==> src/rtl/auto_player_pkg.sv <==
`default_nettype none
// ============================================================================
//  Module   : auto_player_pkg
//  Purpose  : Shared encodings for the scripted UART opponent: board square
//             codes, result codes (same numbering as the game side), ASCII
//             framing characters and the move priority table.
//  Revision : 1.0  initial release
// ============================================================================
package auto_player_pkg;

    // Board square encodings
    localparam logic [1:0] c_sq_empty = 2'b00;
    localparam logic [1:0] c_sq_o     = 2'b01;
    localparam logic [1:0] c_sq_x     = 2'b10;

    // Result codes
    localparam logic [1:0] c_res_none = 2'd0;
    localparam logic [1:0] c_res_xwin = 2'd1;   // FPGA wins
    localparam logic [1:0] c_res_owin = 2'd2;   // player wins
    localparam logic [1:0] c_res_draw = 2'd3;

    // ASCII characters the parser cares about
    localparam logic [7:0] c_lf    = 8'h0A;
    localparam logic [7:0] c_cr    = 8'h0D;
    localparam logic [7:0] c_bar   = 8'h7C;
    localparam logic [7:0] c_space = 8'h20;
    localparam logic [7:0] c_ch_o  = 8'h4F;
    localparam logic [7:0] c_ch_x  = 8'h58;
    localparam logic [7:0] c_ch_t  = 8'h54;
    localparam logic [7:0] c_ch_s  = 8'h53;
    localparam logic [7:0] c_ch_g  = 8'h67;
    localparam logic [7:0] c_ch_f  = 8'h46;
    localparam logic [7:0] c_ch_h  = 8'h68;
    localparam logic [7:0] c_ch_0  = 8'h30;

    // Move priority, highest priority in the most significant nibble
    localparam logic [35:0] c_move_prio = {4'd5, 4'd1, 4'd3, 4'd7, 4'd9,
                                           4'd2, 4'd4, 4'd6, 4'd8};

    // First empty square in priority order, 0 when the board is full.
    // Walks from lowest to highest priority so the last hit is the winner.
    function automatic logic [3:0] pick_move(input logic [17:0] board);
        logic [3:0] sel;
        logic [3:0] sq;
        sel = 4'd0;
        for (int i = 0; i < 9; i++) begin
            sq = c_move_prio[4*i +: 4];
            if (board[2*(9 - int'(sq)) +: 2] == c_sq_empty) begin
                sel = sq;
            end
        end
        return sel;
    endfunction

    // Map a cell character to {invalid, square code}
    function automatic logic [2:0] char_to_sq(input logic [7:0] ch);
        logic [2:0] r;
        case (ch)
            c_space: r = {1'b0, c_sq_empty};
            c_ch_o:  r = {1'b0, c_sq_o};
            c_ch_x:  r = {1'b0, c_sq_x};
            default: r = {1'b1, c_sq_empty};
        endcase
        return r;
    endfunction

endpackage
`default_nettype wire

==> src/rtl/auto_player_board_line_parser.sv <==
`default_nettype none
// ============================================================================
//  Module   : board_line_parser
//  Purpose  : Tracks column/row position in the game's text output, rebuilds
//             the 18-bit board from three valid row lines and recognises the
//             three result strings.
//  Ports    : i_clk, i_reset          clock / sync active-high reset
//             i_rx_stb, i_rx_data     received byte strobe and data
//             o_board_stb, o_board    pulse + board when a third row commits
//             o_result_stb, o_result  pulse + code when a result line is seen
//  Revision : 1.0  initial release
// ============================================================================
module board_line_parser
    import auto_player_pkg::*;
(
    input  logic        i_clk,
    input  logic        i_reset,
    input  logic        i_rx_stb,
    input  logic [7:0]  i_rx_data,
    output logic        o_board_stb,
    output logic [17:0] o_board,
    output logic        o_result_stb,
    output logic [1:0]  o_result
);

    logic [3:0] r_col;
    logic [1:0] r_row;
    logic [5:0] r_rowbuf0;
    logic [5:0] r_rowbuf1;
    logic [5:0] r_line;      // squares captured from the current line
    logic [7:0] r_first;     // first byte of the current line
    logic [1:0] r_bar_ok;    // '|' seen at cols 3 and 7
    logic       r_bad;       // an illegal cell character was seen

    logic [2:0] w_sq;
    logic       w_row_valid;

    assign w_sq        = char_to_sq(i_rx_data);
    assign w_row_valid = (r_col == 4'd11) && (&r_bar_ok) && !r_bad;

    always_ff @(posedge i_clk) begin
        if (i_reset) begin
            r_col        <= 4'd0;
            r_row        <= 2'd0;
            r_rowbuf0    <= 6'd0;
            r_rowbuf1    <= 6'd0;
            r_line       <= 6'd0;
            r_first      <= 8'd0;
            r_bar_ok     <= 2'b00;
            r_bad        <= 1'b0;
            o_board      <= 18'd0;
            o_board_stb  <= 1'b0;
            o_result     <= c_res_none;
            o_result_stb <= 1'b0;
        end else begin
            o_board_stb  <= 1'b0;
            o_result_stb <= 1'b0;
            if (i_rx_stb && (i_rx_data != c_cr)) begin
                if (i_rx_data == c_lf) begin
                    if (w_row_valid) begin
                        case (r_row)
                            2'd0: begin
                                r_rowbuf0 <= r_line;
                                r_row     <= 2'd1;
                            end
                            2'd1: begin
                                r_rowbuf1 <= r_line;
                                r_row     <= 2'd2;
                            end
                            default: begin
                                o_board     <= {r_rowbuf0, r_rowbuf1, r_line};
                                o_board_stb <= 1'b1;
                                r_row       <= 2'd0;
                            end
                        endcase
                    end else if ((r_col == 4'd0) && (r_row != 2'd0)) begin
                        // Blank line mid-board: discard the partial board
                        r_row <= 2'd0;
                    end
                    r_col    <= 4'd0;
                    r_line   <= 6'd0;
                    r_first  <= 8'd0;
                    r_bar_ok <= 2'b00;
                    r_bad    <= 1'b0;
                end else begin
                    if (r_col != 4'd15) begin
                        r_col <= r_col + 4'd1;
                    end
                    case (r_col)
                        4'd0: r_first <= i_rx_data;
                        4'd1: begin
                            r_line[5:4] <= w_sq[1:0];
                            r_bad       <= r_bad | w_sq[2];
                        end
                        4'd3: r_bar_ok[0] <= (i_rx_data == c_bar);
                        4'd4: begin
                            if ((r_first == c_ch_t) && (i_rx_data == c_ch_g)) begin
                                o_result     <= c_res_draw;
                                o_result_stb <= 1'b1;
                            end else if ((r_first == c_ch_t) && (i_rx_data == c_ch_f)) begin
                                o_result     <= c_res_xwin;
                                o_result_stb <= 1'b1;
                            end else if ((r_first == c_ch_s) && (i_rx_data == c_ch_h)) begin
                                o_result     <= c_res_owin;
                                o_result_stb <= 1'b1;
                            end
                        end
                        4'd5: begin
                            r_line[3:2] <= w_sq[1:0];
                            r_bad       <= r_bad | w_sq[2];
                        end
                        4'd7: r_bar_ok[1] <= (i_rx_data == c_bar);
                        4'd9: begin
                            r_line[1:0] <= w_sq[1:0];
                            r_bad       <= r_bad | w_sq[2];
                        end
                        default: ;
                    endcase
                end
            end
        end
    end

endmodule
`default_nettype wire

==> src/rtl/auto_player.sv <==
`default_nettype none
// ============================================================================
//  Module   : auto_player
//  Purpose  : Scripted far-end opponent for the game's UART link. Parses the
//             printed board, waits for the line to go quiet and answers with
//             a move digit '1'..'9'; a result line cancels a pending move.
//  Ports    : i_clk, i_reset          clock / sync active-high reset
//             i_rx_stb, i_rx_data     byte from the receiver
//             i_tx_busy               transmitter busy
//             o_tx_stb, o_tx_data     one-cycle send strobe and byte
//             o_board, o_board_stb    last complete board and its pulse
//             o_result, o_result_stb  last result code and its pulse
//             o_move                  last move sent
//  Revision : 1.0  initial release
// ============================================================================
module auto_player
    import auto_player_pkg::*;
#(
    parameter logic [23:0] QUIET_CLKS = 24'd20000
) (
    input  logic        i_clk,
    input  logic        i_reset,
    input  logic        i_rx_stb,
    input  logic [7:0]  i_rx_data,
    input  logic        i_tx_busy,
    output logic        o_tx_stb,
    output logic [7:0]  o_tx_data,
    output logic [17:0] o_board,
    output logic        o_board_stb,
    output logic [1:0]  o_result,
    output logic        o_result_stb,
    output logic [3:0]  o_move
);

    localparam logic [1:0] c_st_parse = 2'd0;
    localparam logic [1:0] c_st_wait  = 2'd1;
    localparam logic [1:0] c_st_pick  = 2'd2;
    localparam logic [1:0] c_st_send  = 2'd3;

    logic [1:0]  r_state;
    logic        r_board_ready;
    logic [23:0] r_quiet;
    logic [3:0]  w_pick;

    board_line_parser u_parser (
        .i_clk        (i_clk),
        .i_reset      (i_reset),
        .i_rx_stb     (i_rx_stb),
        .i_rx_data    (i_rx_data),
        .o_board_stb  (o_board_stb),
        .o_board      (o_board),
        .o_result_stb (o_result_stb),
        .o_result     (o_result)
    );

    assign w_pick = pick_move(o_board);

    // Strobe is qualified by busy directly so it can never overlap busy;
    // leaving SEND on the same edge keeps it to a single cycle.
    assign o_tx_stb = (r_state == c_st_send) && !i_tx_busy;

    always_ff @(posedge i_clk) begin
        if (i_reset) begin
            r_state       <= c_st_parse;
            r_board_ready <= 1'b0;
            r_quiet       <= 24'd0;
            o_move        <= 4'd0;
            o_tx_data     <= 8'd0;
        end else begin
            // A result in the same cycle as a board commit takes precedence
            if (o_result_stb) begin
                r_board_ready <= 1'b0;
            end else if (o_board_stb) begin
                r_board_ready <= 1'b1;
            end

            case (r_state)
                c_st_parse: begin
                    if (r_board_ready && !o_result_stb) begin
                        r_quiet <= 24'd0;
                        r_state <= c_st_wait;
                    end
                end
                c_st_wait: begin
                    if (o_result_stb) begin
                        r_state <= c_st_parse;
                    end else if (i_rx_stb) begin
                        r_quiet <= 24'd0;
                    end else if (r_quiet == QUIET_CLKS - 24'd1) begin
                        r_state <= c_st_pick;
                    end else if (r_quiet != 24'hFF_FFFF) begin
                        r_quiet <= r_quiet + 24'd1;
                    end
                end
                c_st_pick: begin
                    if (w_pick == 4'd0) begin
                        r_board_ready <= 1'b0;
                        r_state       <= c_st_parse;
                    end else begin
                        o_move    <= w_pick;
                        o_tx_data <= c_ch_0 + {4'h0, w_pick};
                        r_state   <= c_st_send;
                    end
                end
                default: begin
                    if (!i_tx_busy) begin
                        r_board_ready <= 1'b0;
                        r_state       <= c_st_parse;
                    end
                end
            endcase
        end
    end

endmodule
`default_nettype wire
==> config.mk <==
export PLATFORM = ihp-sg13g2
export DESIGN_NAME = auto_player
export DESIGN_NICKNAME = d
export VERILOG_FILES = /design/src/rtl/auto_player_pkg.sv /design/src/rtl/auto_player_board_line_parser.sv /design/src/rtl/auto_player.sv
export SDC_FILE = /design/constraint.sdc
export NUM_CORES = 1
export LEC_CHECK = 0
export CAP_MARGIN = 40
export CORE_MARGIN = 17
export CORE_UTILIZATION = 60
export CTS_CLUSTER_DIAMETER = 120
export CTS_CLUSTER_SIZE = 5
export DETAILED_ROUTE_END_ITERATION = 16
export DONT_BUFFER_PORTS = 1
export GPL_TIMING_DRIVEN = 0
export PLACE_DENSITY = 0.89
export SETUP_SLACK_MARGIN = 0.02
export SLEW_MARGIN = 20
export SYNTH_ARGS = -nofsm -noshare
export SYNTH_HDL_FRONTEND = slang
export SYNTH_HIERARCHICAL = 1
export SYNTH_SLANG_ARGS = --single-unit
==> constraint.sdc <==
create_clock -name i_clk -period 1.8 [get_ports i_clk]
set_input_delay 0.45 -clock i_clk [delete_from_list [all_inputs] [get_ports i_clk]]
set_output_delay 0.45 -clock i_clk [all_outputs]
set_load 0.005 [all_outputs]
==> metrics.txt, run 1 <==
status=finished with violations; failing checks=fanout limit; initial antenna violation count=0; Placed Instance Area=9940 µm²; H-tree depth=4; Sequential Power Share=0.672; Clk Latency, worst-skew pair=0.33 ns; Routed Antenna Nets=0; Fin. Hold Viols=0; WL final=~18 mm; drt initial violations=roughly 370; post-route total power=between 4 and 5 mW; TritonCTS buffer count=17; GR Layer Usage Metal2=0.267; area delta synth->final=14.0%; Sw Ratio=0.149; max-fanout violation count=1; mean area per synthesized cell=15.7 µm²; total gr overflow=0; critical path type=reg -> reg; CTS Hold Buffers Added=0; # Taps=0; RePlAce Congestion=0.509; Post-Place Cells=692; diode count=0; share of post-route cells with drive strength above 1=0.0859; global-route Metal3 utilization=0.145; maximum clock rate=599 MHz; final net count=729; synthesized area=9150 µm²; max_slew headroom=0.840; Metal3 WL=7.26 mm; final setup fails=0; die width=158 µm; first-pass GRT wire length=28.5 mm; Switch Pwr=0.602 mW; Final period util=0.927; wire per inst=between 20 and 25 µm; Reg2Reg Setup Slack=~0.13 ns; critical path launch point type=flop; DRC Markers=0; ys flop type=dfrbpq_1; hpwl dp=13.8 mm; max-cap violations=0; Worst EP required=2.01 ns; final instance area=10,400 µm²; filler instances=just over 700; Ports=47; Ys Warns=4; sequential fraction of the synthesis area=0.476; DRT Pass-1 Iters=5; FP Rows=32; worst vdd ir=6.03 mV; final std cells w/o fill=722; Hold Path Class=in -> reg; power density cells=~390 nW/µm²; measured slew at the worst slew-check pin=0.401 ns; core area=14,900 µm²; WL Metal4=1.09 mm; CTS tree=built; RSZ-0062 raised after global routing=false; clock-pin slew on the worst setup and hold paths=0.04 ns; Gate power share=0.035; Final min period=1.67 ns; commonest cells after routing, fill and taps aside=dfrbpq_1, tiehi, nand2_1; Max Root-Sink Buffers=2; IO Port Bufs=0; largest net degree at the start of global routing=17; GR Metal4 Demand/Resource=0.000738; fin. max-slew vios=0; wl on Metal2=9.44 mm; skew final=roughly 0.0056 ns; DIE AREA=24,800 µm²; GRT Overall Usage=0.0997; Top Usage Layer GRT=Metal2; chip height=158 µm; Clock power frac=0.293; Sink Count=slightly below 90; Cells after Synth=around 580; CTS root buffer=buf_4; Starting Density=0.616; Via Count=approximately 4,600; number of global-route vias before repair=4,525; cell-internal power=3.43 mW; synthesized flop and latch total=89; Yosys cell types=39; Worst EP arrival=approximately 1.9 ns; Worst Path Max Fanout=8; Via density=6.43; crit end category=flop; leak pwr=323 nW
==> power by group through the flow <==
stage	clock network, mW	registers (mW)	logic, mW
after floorplan	0	2.73	0.102
after global placement	0	2.73	0.120
after detailed placement	0	2.73	0.133
after CTS	1.20	2.70	0.133
after global routing	1.29	2.70	0.157
final	1.18	2.71	0.141
==> worst max-delay path, cell delays in order, from the launching register on <==
cell and delay, ns:
dfrbpq_1 0.24, nand2b_1 0.17, nor4_2 0.19, buf_1 0.16, nand4_1 0.14, buf_4 0.11, buf_1 0.13, buf_4 0.11
buf_1 0.14, nand2_1 0.09, a21oi_2 0.06
==> cells in the mapped netlist, types with 2 or more instances <==
master | number | area, µm²
tiehi | 2 | 14.5
and3_1 | 3 | 38.1
or3_1 | 5 | 63.5
and4_1 | 4 | 58.1
a221oi_1 | 10 | 145
a21oi_1 | 53 | 481
xnor2_1 | 2 | 29.0
a21oi_2 | 10 | 145
mux2_1 | 18 | 327
buf_1 | 26 | 189
a22oi_1 | 3 | 32.5
or4_1 | 6 | 87.1
or2_1 | 7 | 63.5
nor4_2 | 4 | 87.1
nand2_1 | 64 | 464
or4_2 | 2 | 32.7
nor2_1 | 48 | 348
nand4_1 | 27 | 294
o21ai_1 | 26 | 236
dfrbpq_1 | 89 | 4360
nand2b_1 | 14 | 127
nor4_1 | 13 | 142
nand3b_1 | 3 | 38.1
nor3_1 | 20 | 181
nand2_2 | 12 | 131
inv_1 | 30 | 163
nor2b_1 | 30 | 272
and2_1 | 12 | 109
a21o_1 | 9 | 114
buf_4 | 4 | 58.1
nand3_1 | 20 | 181
==> routing by layer <==
layer | up-vias | share of wire
Metal5 | - | 0.0019
Metal4 | 9 | 0.061
Metal3 | 230 | 0.41
Metal2 | 2121 | 0.53
Metal1 | 2283 | -
==> stage by stage <==
step / setup slack [ns] / hold slack, ns / utilization / TNS [ns]
6_report: 0.132 / 0.253 / 0.702 / 0
5_1_grt: 0.0240 / 0.246 / 0.702 / 0
4_1_cts: 0.0202 / 0.249 / 0.698 / 0
3_5_place_dp: -0.402 / 0.286 / 0.669 / -3.78
3_3_place_gp: 0.124 / 0.285 / 0.659 / 0
2_1_floorplan: 0.307 / 0.273 / - / 0
==> state kept, by name (all words and copies together) (netlist names) <==
| register | count |
|---|---|
| r_quiet | 24 |
| u_parser/o_board | 18 |
| u_parser/r_first | 8 |
| u_parser/r_line | 6 |
| u_parser/r_rowbuf0 | 6 |
| u_parser/r_rowbuf1 | 6 |
| u_parser/r_col | 4 |
| o_move | 3 |
| o_tx_data | 2 |
| r_state | 2 |
| u_parser/o_result | 2 |
| u_parser/r_bar_ok | 2 |
| u_parser/r_row | 2 |
| r_board_ready | 1 |
| u_parser/o_board_stb | 1 |
| u_parser/o_result_stb | 1 |
| u_parser/r_bad | 1 |
==> final timing paths <==
kind                            depth (start not counted)                  start                    to
worst max-delay path                                   10      u_parser/r_col[2]  u_parser/o_board[15]
worst min-delay path                                    2           i_rx_data[3]   u_parser/r_first[3]
worst max register to register                         10      u_parser/r_col[2]  u_parser/o_board[15]
worst min register to register                          2  u_parser/r_rowbuf1[1]   u_parser/o_board[7]
==> kinds of logic after synthesis <==
kind of cell              after synthesis  share of synthesized area
other                                   3                    0.00238
AOI/OAI and AO/OA                     111                      0.126
xor gates and xnor gates                2                    0.00317
and+or+nand+nor                       298                      0.303
buffers and inverters                  63                     0.0533
muxes                                  18                     0.0357
DFF                                    89                      0.476
==> what timing repair did <==
item	CTS	global route
pin swaps	2	2
resized for setup	0	4
endpoints found under the setup margin	8	23
setup buffers	2	4
hold endpoints to repair	0	0
==> layout make-up <==
cell class / instances / area, µm² / area share
flip-flops and latches: 89 / 4360 / 0.418
multi-input cells: 429 / 4290 / 0.411
tie cells: 91 / 660 / 0.0633
clock buffers: 17 / 392 / 0.0376
plain buffers: 33 / 325 / 0.0311
repair buffers: 26 / 201 / 0.0193
inverters: 30 / 163 / 0.0157
clock inverters: 7 / 38.1 / 0.00365
Note: power is estimated with default switching activity, not from simulation.
==> run 2: changes to the inputs <==
--- a/config.mk
+++ b/config.mk
@@ -6,6 +6,7 @@
 export NUM_CORES = 1
 export LEC_CHECK = 0
 export CAP_MARGIN = 40
+export CORE_ASPECT_RATIO = 2
 export CORE_MARGIN = 17
 export CORE_UTILIZATION = 60
 export CTS_CLUSTER_DIAMETER = 120
==> metrics.txt, run 2 (synthesis results as in run 1) <==
status=finished with violations (unchanged); failing checks=fanout limit (unchanged); die width=121 µm (was 158 µm); commonest cells after routing, fill and taps aside=dfrbpq_1, tiehi, nand2_1 (unchanged); Via Count=4,810 (was 4,643); slowest cell delay on critical path=0.41 ns (was 0.24 ns); critical path type=reg -> reg (unchanged); Final period util=0.953 (was 0.927); GRT Overall Usage=0.109 (was 0.0997); Fin. Hold Viols=0 (unchanged); # Taps=0 (unchanged); multi-input gate area in the final layout=4300 µm² (was 4290 µm²); Worst EP arrival=1.90 ns (was 1.88 ns); wire per inst=27.2 µm (was 24.7 µm); Cell Chain, Critical Path=nand4_1 > nor4_2 > nand2_2 > and2_1 > buf_4 > nand4_1 > mux2_1 (was nand2b_1 > nor4_2 > buf_1 > nand4_1 > buf_4 > buf_1 > buf_4 > buf_1 > nand2_1 > a21oi_2); Hold Path Class=in -> reg (unchanged); first-pass GRT wire length=30.1 mm (was 28.5 mm); max-cap violations=0 (unchanged); Worst EP required=1.98 ns (was 2.01 ns); DRT Pass-1 Iters=5 (unchanged); power density cells=445 nW/µm² (was 386 nW/µm²); post-route total power=4.80 mW (was 4.03 mW); drt initial violations=465 (was 366); CP Launch Point=r_quiet[9] (was u_parser/r_col[2]); skew final=0.0128 ns (was 0.00564 ns); max_slew headroom=0.834 (was 0.840); critical path launch point type=flop (unchanged); RSZ-0062 raised after global routing=true (was false); WL final=19.6 mm (was 17.8 mm); TritonCTS buffer count=17 (unchanged); final std cells w/o fill=721 (was 722); CTS Hold Buffers Added=0 (unchanged); Reg2Reg Setup Slack=0.08 ns (was 0.13 ns); Post-Place Cells=692 (unchanged); final net count=728 (was 729); maximum clock rate=583 MHz (was 599 MHz); max-fanout violation count=1 (unchanged); H-tree depth=4 (unchanged); share of post-route cells with drive strength above 1=0.0888 (was 0.0859); FP Rows=45 (was 32); Via density=6.67 (was 6.43); Worst Path Max Fanout=8 (unchanged); cell-internal power=4.09 mW (was 3.43 mW); chip height=209 µm (was 158 µm); crit end category=flop (unchanged); fin. max-slew vios=0 (unchanged); filler instances=641 (was 704); Sw Ratio=0.147 (was 0.149); clock-pin slew on the worst setup and hold paths=0.03 ns (was 0.04 ns); Sink Count=89 (unchanged); Ports=47 (unchanged); Clk Latency, worst-skew pair=0.30 ns (was 0.33 ns); RePlAce Congestion=0.495 (was 0.509); reg2reg path depth=7 (was 10); crit path to=r_quiet[10] (was u_parser/o_board[15]); Gate power share=0.030 (was 0.035); initial antenna violation count=0 (unchanged); CTS tree=built (unchanged); worst vdd ir=8.92 mV (was 6.03 mV); Top reg by flops=r_quiet (unchanged); post-route setup TNS=0 ns (unchanged); Final min period=1.72 ns (was 1.67 ns); total gr overflow=0 (unchanged); DRC Markers=0 (unchanged); Clock power frac=0.405 (was 0.293); Sequential Power Share=0.565 (was 0.672); final setup fails=0 (unchanged); cell repeated most along the worst path=nand4_1 (was buf_1); FF+latch area=4360 µm² (unchanged); Switch Pwr=0.708 mW (was 0.602 mW); DIE AREA=25,300 µm² (was 24,800 µm²); final core occ=0.730 (was 0.702); R2R Path End=r_quiet[10] (was u_parser/o_board[15]); CTS root buffer=buf_8 (was buf_4); area delta synth->final=17.9% (was 14.0%); Max Root-Sink Buffers=2 (unchanged); Starting Density=0.619 (was 0.616); Worst path slowest cell=nor4_2 (was dfrbpq_1); largest net degree at the start of global routing=17 (unchanged); number of global-route vias before repair=4,447 (was 4,525); leak pwr=315 nW (was 323 nW); IO Port Bufs=0 (unchanged); max reg flops=24 (unchanged); RR Startpoint=r_quiet[9] (was u_parser/r_col[2]); biggest regs=r_quiet x24, u_parser/o_board x18, u_parser/r_first x8 (unchanged); Routed Antenna Nets=0 (unchanged); hpwl dp=15.4 mm (was 13.8 mm); diode count=0 (unchanged); core area=14,800 µm² (was 14,900 µm²); measured slew at the worst slew-check pin=0.415 ns (was 0.401 ns)
[run 2: worst max-delay path, delay by kind of cell, from the launching register on]
| family | cells | cell delay, ns |
|---|---|---|
| buffers and inverters | 1 | 0.09 |
| DFF | 1 | 0.24 |
| muxes | 1 | 0.17 |
| and+or+nand+nor | 5 | 1.09 |
[run 2: cell type report]
class                      count  share of cell area
tie                           91              0.0612
clock buffer                  17              0.0694
sequential                    89               0.404
clock inverter                 7             0.00353
inverter                      30              0.0151
buffer                        33              0.0301
timing repair buffer          25              0.0182
multi-input combinational    429               0.398
[run 2: worst min path at each step]
stage	endpoint	slack (ns)	depth (start not counted)	from
final	u_parser/r_first[3]	0.25	2	i_rx_data[3]
after global routing	u_parser/r_first[3]	0.22	2	i_rx_data[3]
after CTS	u_parser/r_first[3]	0.24	2	i_rx_data[3]
after detailed placement	u_parser/r_rowbuf1[3]	0.29	2	u_parser/r_rowbuf1[3]
after global placement	u_parser/r_rowbuf1[5]	0.28	2	u_parser/r_rowbuf1[5]
after floorplan	u_parser/r_rowbuf0[0]	0.27	2	u_parser/r_rowbuf0[0]
[run 2: metal layers]
layer	track usage	routed length, µm	share of wire	vias to the layer above
Metal1	-	-	-	2296
Metal2	0.312	10700	0.54	2175
Metal3	0.122	6250	0.32	339
Metal4	0.0264	2720	0.14	0
Metal5	0	0	0	-
[run 2: through the flow]
stage	hold slack [ns]	area (µm²)	setup slack [ns]
floorplan	0.273	9790	0.307
global placement	0.282	9790	0.110
detailed placement	0.288	9940	-0.440
CTS	0.238	10800	0.0215
global route	0.216	10800	0.0122
finish	0.248	10800	0.0844
[run 2: repair_timing]
action	in CTS	in global routing
resized for setup	1	6
cloned	0	0
endpoints found under the setup margin	8	26
pin swaps	2	2
setup buffers	4	1
[run 2: power by group through the flow]
stage / clock network (mW) / logic, mW / registers [mW]
6_report: 1.95 / 0.143 / 2.71
5_1_grt: 2.04 / 0.156 / 2.71
4_1_cts: 1.96 / 0.135 / 2.71
3_5_place_dp: 0 / 0.134 / 2.73
3_3_place_gp: 0 / 0.120 / 2.73
2_1_floorplan: 0 / 0.102 / 2.73
==> run 3: changes to the inputs <==
--- a/config.mk
+++ b/config.mk
@@ -14,7 +14,7 @@
 export DETAILED_ROUTE_END_ITERATION = 16
 export DONT_BUFFER_PORTS = 1
 export GPL_TIMING_DRIVEN = 0
-export PLACE_DENSITY = 0.89
+export PLACE_DENSITY = 0.83
 export SETUP_SLACK_MARGIN = 0.02
 export SLEW_MARGIN = 20
 export SYNTH_ARGS = -nofsm -noshare
==> metrics.txt, run 3 (synthesis results as in run 1) <==
status=finished with violations (unchanged); R2R Path End=u_parser/o_board[5] (was r_quiet[10]); wire per inst=26.2 µm (was 27.2 µm); largest net degree at the start of global routing=17 (unchanged); biggest regs=r_quiet x24, u_parser/o_board x18, u_parser/r_first x8 (unchanged); core area=14,800 µm² (unchanged); Starting Density=0.619 (unchanged); reg2reg path depth=10 (was 7); drt initial violations=430 (was 465); leak pwr=306 nW (was 315 nW); max_slew headroom=0.814 (was 0.834); Clk Latency, worst-skew pair=0.30 ns (about the same); commonest cells after routing, fill and taps aside=dfrbpq_1, tiehi, nand2_1 (unchanged); RR Startpoint=u_parser/r_col[2] (was r_quiet[9]); # Taps=0 (unchanged); GRT Overall Usage=0.105 (was 0.109); Fin. Hold Viols=0 (unchanged); post-layout worst setup margin=0.110 ns (was 0.0844 ns); Final period util=0.939 (was 0.953); die width=121 µm (unchanged); hold path cells=2 (unchanged); CTS Hold Buffers Added=0 (unchanged); multi-input gate area in the final layout=4300 µm² (unchanged); fin. max-slew vios=0 (unchanged); number of global-route vias before repair=4,271 (was 4,447); area delta synth->final=18.1% (was 17.9%); Top reg by flops=r_quiet (unchanged); failing checks=fanout limit (unchanged); Hold Path Class=in -> reg (unchanged); post-route setup TNS=0 ns (unchanged); total gr overflow=0 (unchanged); RePlAce Congestion=0.524 (was 0.495); chip height=209 µm (unchanged); final setup fails=0 (unchanged); Routed Antenna Nets=0 (unchanged); WL final=18.9 mm (was 19.6 mm); Worst Path Max Fanout=8 (unchanged); TritonCTS buffer count=17 (unchanged); critical path type=in -> reg (was reg -> reg); initial antenna violation count=0 (unchanged); crit end category=flop (unchanged); max-fanout violation count=1 (unchanged); H-tree depth=4 (unchanged); Final min period=1.69 ns (was 1.72 ns); Ports=47 (unchanged); Reg2Reg Setup Slack=0.13 ns (was 0.08 ns); Max Root-Sink Buffers=2 (unchanged); FF+latch area=4360 µm² (unchanged); Via Count=4,798 (was 4,810); CP Launch Point=i_rx_data[7] (was r_quiet[9]); RSZ-0062 raised after global routing=false (was true); worst vdd ir=3.60 mV (was 8.92 mV); Worst EP required=1.97 ns (was 1.98 ns); Via density=6.63 (was 6.67); IO Port Bufs=0 (unchanged); clock-pin slew on the worst setup and hold paths=0.03 ns (about the same); diode count=0 (unchanged); Worst EP arrival=1.86 ns (was 1.90 ns); CTS root buffer=buf_8 (unchanged); Sink Count=89 (unchanged); filler instances=679 (was 641); DRT Pass-1 Iters=4 (was 5); crit path to=u_parser/o_board[5] (was r_quiet[10]); critical path launch point type=primary input (was flop); share of post-route cells with drive strength above 1=0.0939 (was 0.0888); measured slew at the worst slew-check pin=0.468 ns (was 0.415 ns); DRC Markers=0 (unchanged); CTS tree=built (unchanged); maximum clock rate=592 MHz (was 583 MHz); DIE AREA=25,300 µm² (unchanged); skew final=0.00731 ns (was 0.0128 ns); power density cells=445 nW/µm² (about the same); hpwl dp=15.0 mm (was 15.4 mm); max-cap violations=0 (unchanged); final net count=731 (was 728); max reg flops=24 (unchanged); first-pass GRT wire length=28.8 mm (was 30.1 mm); pre-CTS setup slack=-0.508 ns (was -0.440 ns); FP Rows=45 (unchanged)
==> run 3: how the worst min path moves through the flow <==
stage	start	end	slack, ns
6_report	i_rx_data[3]	u_parser/r_first[3]	0.26
5_1_grt	i_rx_data[3]	u_parser/r_first[3]	0.25
4_1_cts	i_rx_data[3]	u_parser/r_first[3]	0.24
3_5_place_dp	u_parser/r_rowbuf1[1]	u_parser/o_board[7]	0.29
3_3_place_gp	u_parser/r_rowbuf1[1]	u_parser/r_rowbuf1[1]	0.28
2_1_floorplan	u_parser/r_rowbuf0[0]	u_parser/r_rowbuf0[0]	0.27
==> run 3: worst max-delay path, stage by stage <==
cell,delay [ns]
or3_2,0.20
nor4_2,0.23
buf_2,0.19
nand4_1,0.14
buf_4,0.11
buf_2,0.13
buf_4,0.10
buf_1,0.15
nand2_1,0.09
a21oi_2,0.06
==> run 3: final cells by class <==
| cell class | count | area share |
|---|---|---|
| timing repair buffer | 28 | 0.0203 |
| clock buffer | 17 | 0.0693 |
| multi-input combinational | 429 | 0.397 |
| clock inverter | 7 | 0.00352 |
| buffer | 33 | 0.0300 |
| tie | 91 | 0.0611 |
| inverter | 30 | 0.0151 |
| sequential | 89 | 0.403 |
==> run 3: where the power goes <==
group,internal (mW),switching (mW),total [mW]
clock network,1.34,0.617,1.96
registers,2.70,0.00883,2.71
logic,0.0481,0.0924,0.141
==> run 3: metal layers <==
layer / wire length [µm] / global-route usage / part of all wire / vias up
Metal4: 2090 / 0.0144 / 0.11 / 2
Metal1: - / - / - / 2297
Metal2: 10600 / 0.304 / 0.56 / 2211
Metal5: 9 / 0 / 0.00048 / -
Metal3: 6270 / 0.122 / 0.33 / 288
==> run 3: repair_timing <==
action,in CTS,in global routing
endpoints found under the setup margin,8,24
resized for setup,2,6
gates cloned,0,0
pin swaps,2,2
endpoints found under the hold margin,0,0
setup buffers,2,6
==> run 3: stage by stage <==
stage / hold WS, ns / cell area [µm²] / power, mW / utilization / std cells
after floorplan: 0.273 / 9790 / 2.83 / - / 672
after global placement: 0.283 / 9790 / 2.86 / 0.663 / 672
after detailed placement: 0.290 / 9940 / 2.87 / 0.672 / 692
after CTS: 0.238 / 10700 / 4.82 / 0.727 / 718
after global routing: 0.248 / 10800 / 4.91 / 0.732 / 724
final: 0.255 / 10800 / 4.81 / 0.732 / 724
